==> src/rtl/pipelined_claa.sv <==
// Pipelined carry-lookahead adder/subtractor with NZVC flags.
// WIDTH must be a multiple of GROUP (and at least GROUP).
// One register stage per GROUP-bit lookahead group, so the carry crosses
// one group per cycle. Stage k holds result groups 0..k plus the operand
// groups still waiting for their carry. All stages share one global stall.
module pipelined_claa #(
  parameter int WIDTH = 16,
  parameter int GROUP = 4
) (
  input  logic             CLK,
  input  logic             RST_N,
  input  logic             IN_VALID,
  output logic             IN_READY,
  input  logic [WIDTH-1:0] X,
  input  logic [WIDTH-1:0] Y,
  input  logic             C0,
  input  logic             SUB,
  output logic             OUT_VALID,
  input  logic             OUT_READY,
  output logic [WIDTH-1:0] F,
  output logic             COUT,
  output logic             OV,
  output logic             Z,
  output logic             N
);
  localparam int NS = WIDTH / GROUP;

  // Carry into bit i of a group, written as a flat sum of products
  // (Gj & Pj+1..Pi-1 terms plus P0..Pi-1 & ci) so it maps to parallel lookahead.
  function automatic logic grp_carry(input logic [GROUP-1:0] a, input logic [GROUP-1:0] b,
                                     input logic ci, input int i);
    logic acc, pp;
    acc = 1'b0;
    pp  = 1'b1;
    for (int j = GROUP - 1; j >= 0; j--) begin
      if (j < i) begin
        acc = acc | (a[j] & b[j] & pp);
        pp  = pp & (a[j] ^ b[j]);
      end
    end
    return acc | (pp & ci);
  endfunction

  function automatic logic [GROUP-1:0] grp_sum(input logic [GROUP-1:0] a, input logic [GROUP-1:0] b,
                                               input logic ci);
    logic [GROUP-1:0] s;
    for (int i = 0; i < GROUP; i++)
      s[i] = a[i] ^ b[i] ^ grp_carry(a, b, ci, i);
    return s;
  endfunction

  logic             adv;
  logic [NS:0]      vld_pipe;
  logic [WIDTH-1:0] y_eff;
  logic             c_in0;

  // Subtraction is X + ~Y + ~C0; the borrow-in becomes an inverted carry-in.
  assign y_eff       = SUB ? ~Y : Y;
  assign c_in0       = C0 ^ SUB;
  assign adv         = ~OUT_VALID | OUT_READY;
  assign IN_READY    = adv;
  assign vld_pipe[0] = IN_VALID;
  assign OUT_VALID   = vld_pipe[NS];
  assign Z           = OUT_VALID & ~|F;
  assign N           = F[WIDTH-1];

  // Stage valid bits move together; a cycle without IN_VALID injects a bubble.
  always_ff @(posedge CLK) begin
    if (!RST_N)   vld_pipe[NS:1] <= '0;
    else if (adv) vld_pipe[NS:1] <= vld_pipe[NS-1:0];
  end

  for (genvar k = 0; k < NS; k++) begin : g_st
    // Operand bits not yet summed; this stage's group sits at the bottom.
    logic [(NS-k)*GROUP-1:0] xs, ys;
    logic                    ci;
    logic [(k+1)*GROUP-1:0]  f_nxt, f_r;
    logic                    c_r;

    if (k == 0) begin : g_head
      assign xs    = X;
      assign ys    = y_eff;
      assign ci    = c_in0;
      assign f_nxt = grp_sum(xs[GROUP-1:0], ys[GROUP-1:0], ci);
    end else begin : g_body
      assign xs    = g_st[k-1].g_fwd.x_r;
      assign ys    = g_st[k-1].g_fwd.y_r;
      assign ci    = g_st[k-1].c_r;
      assign f_nxt = {grp_sum(xs[GROUP-1:0], ys[GROUP-1:0], ci), g_st[k-1].f_r};
    end

    // Latch the partial result and this group's carry-out.
    always_ff @(posedge CLK) begin
      if (!RST_N) begin
        f_r <= '0;
        c_r <= 1'b0;
      end else if (adv) begin
        f_r <= f_nxt;
        c_r <= grp_carry(xs[GROUP-1:0], ys[GROUP-1:0], ci, GROUP);
      end
    end

    if (k < NS - 1) begin : g_fwd
      logic [(NS-1-k)*GROUP-1:0] x_r, y_r;

      // Delay the remaining operand groups so they meet their carry.
      always_ff @(posedge CLK) begin
        if (!RST_N) begin
          x_r <= '0;
          y_r <= '0;
        end else if (adv) begin
          x_r <= xs[(NS-k)*GROUP-1:GROUP];
          y_r <= ys[(NS-k)*GROUP-1:GROUP];
        end
      end
    end else begin : g_tail
      logic cm_r;

      // Carry into the MSB, kept only in the last stage for overflow.
      always_ff @(posedge CLK) begin
        if (!RST_N)   cm_r <= 1'b0;
        else if (adv) cm_r <= grp_carry(xs[GROUP-1:0], ys[GROUP-1:0], ci, GROUP - 1);
      end

      assign F    = f_r;
      assign COUT = c_r;
      assign OV   = cm_r ^ c_r;
    end
  end
endmodule

==> config.mk <==
export PLATFORM = ihp-sg13g2
export DESIGN_NAME = pipelined_claa
export DESIGN_NICKNAME = d
export VERILOG_FILES = /design/src/rtl/pipelined_claa.sv
export SDC_FILE = /design/constraint.sdc
export NUM_CORES = 1
export LEC_CHECK = 0
export BUFFER_PORTS_ARGS = -buffer_cell sg13g2_buf_2
export CORE_UTILIZATION = 27
export DETAILED_ROUTE_END_ITERATION = 10
export PLACE_DENSITY = 0.43
export SYNTH_ARGS = -nofsm -noshare
export SYNTH_HDL_FRONTEND = slang
export SYNTH_SLANG_ARGS = --single-unit
==> constraint.sdc <==
create_clock -name CLK -period 0.96 [get_ports CLK]
set_clock_uncertainty 0.1 [all_clocks]
set_input_delay 0.096 -clock CLK [delete_from_list [all_inputs] [get_ports CLK]]
set_output_delay 0.096 -clock CLK [all_outputs]
set_load 0.005 [all_outputs]
==> metrics.txt <==
# TYPE chip_impl_metric gauge
chip_impl_metric{name="cts-root-to-sink-buffers",unit=""} 2
chip_impl_metric{name="worst_skew_pair.late_latency",unit="ps"} 300
chip_impl_metric{name="place.gp.congestion",unit=""} 0.4879
chip_impl_metric{name="design.final.nets",unit=""} 879
chip_impl_metric{name="dp_hpwl",unit="mm"} 13.75
chip_impl_metric{name="chipWidth",unit="um"} 215.5
chip_impl_metric{name="dr_pass1_iterations",unit=""} 4
chip_impl_info{name="worst_setup_path_end_kind",value="output pin"} 1
chip_impl_metric{name="overflow",unit=""} 0
chip_impl_metric{name="portBuffers",unit=""} 59
chip_impl_metric{name="post_synthesis_cell_area",unit="mm2"} 0.008800
chip_impl_metric{name="synth.top_cell.area_share",unit="%"} 54.00
chip_impl_metric{name="cp_max_fo",unit=""} 2
chip_impl_metric{name="dp_worst_setup_slack",unit="ps"} -224.9
chip_impl_info{name="layout.cells.most_common_list",value="tiehi, nand2_1, dfrbpq_1"} 1
chip_impl_metric{name="grt_pass1_wl",unit="mm"} 28.88
chip_impl_metric{name="ys_seq_area_share",unit="%"} 54.00
chip_impl_metric{name="final_hold_viol_count",unit=""} 0
chip_impl_metric{name="nWellTaps",unit=""} 0
chip_impl_metric{name="routedWlPerCell",unit="um"} 20.79
chip_impl_metric{name="detail_route.wirelength.metal2",unit="mm"} 9.649
chip_impl_info{name="unrepaired_setup_endpoints_after_global_routing",value="yes"} 1
chip_impl_metric{name="number_of_global_route_vias_before_repair",unit=""} 4737
chip_impl_metric{name="grt_use_total",unit="%"} 5.327
chip_impl_info{name="crit_top_cell",value="buf_2"} 1
chip_impl_info{name="cts_tree",value="done"} 1
chip_impl_metric{name="post-route-min-period",unit="ps"} 1224
chip_impl_metric{name="timing.final.setup_violations",unit=""} 95
chip_impl_metric{name="die_area",unit="mm2"} 0.04645
chip_impl_info{name="cell_with_the_largest_stage_delay_on_the_worst_path",value="dfrbpq_1"} 1
chip_impl_metric{name="worst-slew-pin-transition",unit="ps"} 239.7
chip_impl_metric{name="slowest_delay",unit="ps"} 180
chip_impl_metric{name="final_max_slew_viol_count",unit=""} 0
chip_impl_metric{name="ir_worst_vdd",unit="uV"} 18160
chip_impl_metric{name="pin_count_of_the_biggest_net_entering_global_routing",unit=""} 17
chip_impl_metric{name="initialDrtViolationCount",unit=""} 140
chip_impl_metric{name="clk_pin_slew",unit="ps"} 30
chip_impl_info{name="run_status",value="finished, violations left"} 1
chip_impl_metric{name="ys.warnings.count",unit=""} 1
chip_impl_metric{name="post-route-period-util",unit="%"} 127.5
chip_impl_metric{name="timing.critical_path.arrival",unit="ps"} 1030
chip_impl_metric{name="num_antenna_cells",unit=""} 0
chip_impl_metric{name="clock-sinks",unit=""} 97
chip_impl_metric{name="synth_area_per_cell",unit="um2"} 15.86
chip_impl_metric{name="cts-buffers-inserted",unit=""} 17
chip_impl_metric{name="worst-endpoint-required",unit="ps"} 760
chip_impl_info{name="setup.worst_path.start_class",value="flop"} 1
chip_impl_info{name="synth.area.top_cells",value="dfrbpq_1, nand2_1, a21oi_1"} 1
chip_impl_info{name="hp-class",value="in2reg"} 1
chip_impl_metric{name="top_level_ports",unit=""} 60
chip_impl_metric{name="area_delta_synth_final",unit="%"} 51.88
chip_impl_metric{name="finalHoldWorstSlack",unit="ps"} 37.63
chip_impl_info{name="clk_root_buffer_cell",value="buf_8"} 1
chip_impl_metric{name="start_util",unit="%"} 27.52
chip_impl_metric{name="core.rowCount",unit=""} 47
chip_impl_metric{name="max_cap_viol_count",unit=""} 0
chip_impl_metric{name="drive_above_1_share",unit="%"} 29.86
chip_impl_metric{name="drt_drc_violations_left",unit=""} 0
chip_impl_metric{name="ys_seq_elements",unit=""} 97
chip_impl_metric{name="wl_metal3",unit="mm"} 8.052
chip_impl_metric{name="core-area",unit="mm2"} 0.03198
chip_impl_metric{name="synth.distinct_cells",unit=""} 29
chip_impl_metric{name="fin_ws",unit="ps"} -263.7
chip_impl_metric{name="fmax",unit="MHz"} 817.2
chip_impl_metric{name="power",unit="mW"} 10.54
chip_impl_metric{name="pins_over_their_fanout_limit",unit=""} 1
chip_impl_info{name="synth_top_cell_by_area",value="dfrbpq_1"} 1
chip_impl_info{name="worstPathCellList",value="buf_2 -> nor2b_2 -> nand4_1 -> nor4_2 -> buf_2"} 1
chip_impl_metric{name="p_per_area",unit="mW/mm2"} 788.9
chip_impl_info{name="path_class",value="reg2out"} 1
chip_impl_metric{name="power_leakage",unit="nW"} 1250
chip_impl_metric{name="routed-wl-metal4",unit="um"} 54
chip_impl_metric{name="synthCells",unit=""} 555
chip_impl_metric{name="routed_wl",unit="mm"} 17.76
chip_impl_metric{name="routed_vias",unit=""} 4237
chip_impl_metric{name="drtAntennaViolNets",unit=""} 0
chip_impl_metric{name="slew-limit-headroom",unit="%"} 90.44
chip_impl_metric{name="die_y",unit="um"} 215.5
chip_impl_metric{name="maximum_level_of_the_cts_h_tree",unit=""} 4
chip_impl_metric{name="post_drt_via_cell_ratio",unit=""} 4.961
chip_impl_metric{name="grt_antenna_before_repair",unit=""} 0
chip_impl_info{name="violations",value="fanout limit, setup timing"} 1
[path summary, 6_finish.rpt]
path / startpoint / end / slack, ps / depth (start not counted)
max: OUT_VALID / Z / -260 / 5
min: RST_N / g_st[0].c_r / 40 / 3
max reg2reg: OUT_VALID / g_st[0].g_fwd.x_r[10] / -140 / 9
min reg2reg: g_st[0].g_fwd.x_r[5] / g_st[0].g_fwd.x_r[5] / 190 / 2
[where the power goes]
group | switching [mW] | internal, mW
sequential | 0.103 | 5.75
clock | 1.28 | 2.54
combinational | 0.422 | 0.438
total | 1.81 | 8.73
[final cells by class]
class,instances,area [um2]
Tie cell,97,704.0
Inverter,7,50.80
Clock inverter,15,81.65
Sequential cell,97,4756
Multi-Input combinational cell,412,4260
Clock buffer,17,749.3
Timing Repair Buffer,209,2763
Fill cell,2016,18610
[synthesized netlist by cell type, drive strengths merged]
master and n:
nor3 35, tiehi 1, xor2 20, xnor2 20, nand2 141, a221oi 4
or3 2, nand3b 1, a21oi 88, or2 1, nor2b 6, nand4 2
inv 7, dfrbpq 97, o21ai 14, nand3 3, nand2b 1, nor2 59
nor4 7, and2 1, and3 5, buf 38, a21o 2
[registers in the layout, indices dropped and copies added, names as in the netlist]
signal            flops
g_st.g_tail.cm_r      1
COUT                  1
g_st.c_r              3
F                    16
g_st.f_r             24
g_st.g_fwd.x_r       24
g_st.g_fwd.y_r       24
vld_pipe              3
OUT_VALID             1
[routing by layer]
metal	global-route usage, %	part of all wire, %	vias to the layer above
Metal1	-	-	2409
Metal2	12.70	54	1815
Metal3	8.953	45	13
Metal4	0	0.30	0
Metal5	0	0	-
[cells by family after synthesis]
logic type / count (synthesis) / share of synthesized area (%)
flops: 97 / 54.00
other cells: 1 / 0.08247
simple gates: 264 / 23.81
xor+xnor: 40 / 6.598
buf+inv: 45 / 4.041
compound gates: 108 / 11.46
[worst max-delay path, delay by kind of cell (launching register included)]
family,cells,cell delay (ps)
and+or+nand+nor,3,360
buffers and inverters,2,190
DFF,1,180
[repair_timing]
item                                    in CTS  in global routing
gates resized for setup                     43                119
endpoints found under the setup margin     100                102
hold buffers                                26                  0
pin swaps                                    4                  3
setup buffers                                3                  2
endpoints found under the hold margin       26                  0
[stage by stage]
| stage | TNS [ps] | utilization, % | cells | area (um2) |
|---|---|---|---|---|
| 5_1_grt | -11870 | 41.79 | 854 | 13360 |
| 3_5_place_dp | -8959 | 34.37 | 791 | 10990 |
| 6_report | -5984 | 41.79 | 854 | 13360 |
| 3_3_place_gp | -5703 | 34.34 | 790 | 10980 |
| 4_1_cts | -13650 | 39.42 | 852 | 12600 |
| 2_1_floorplan | -178.3 | - | 651 | 9618 |
(Power assumes the default switching activity.)
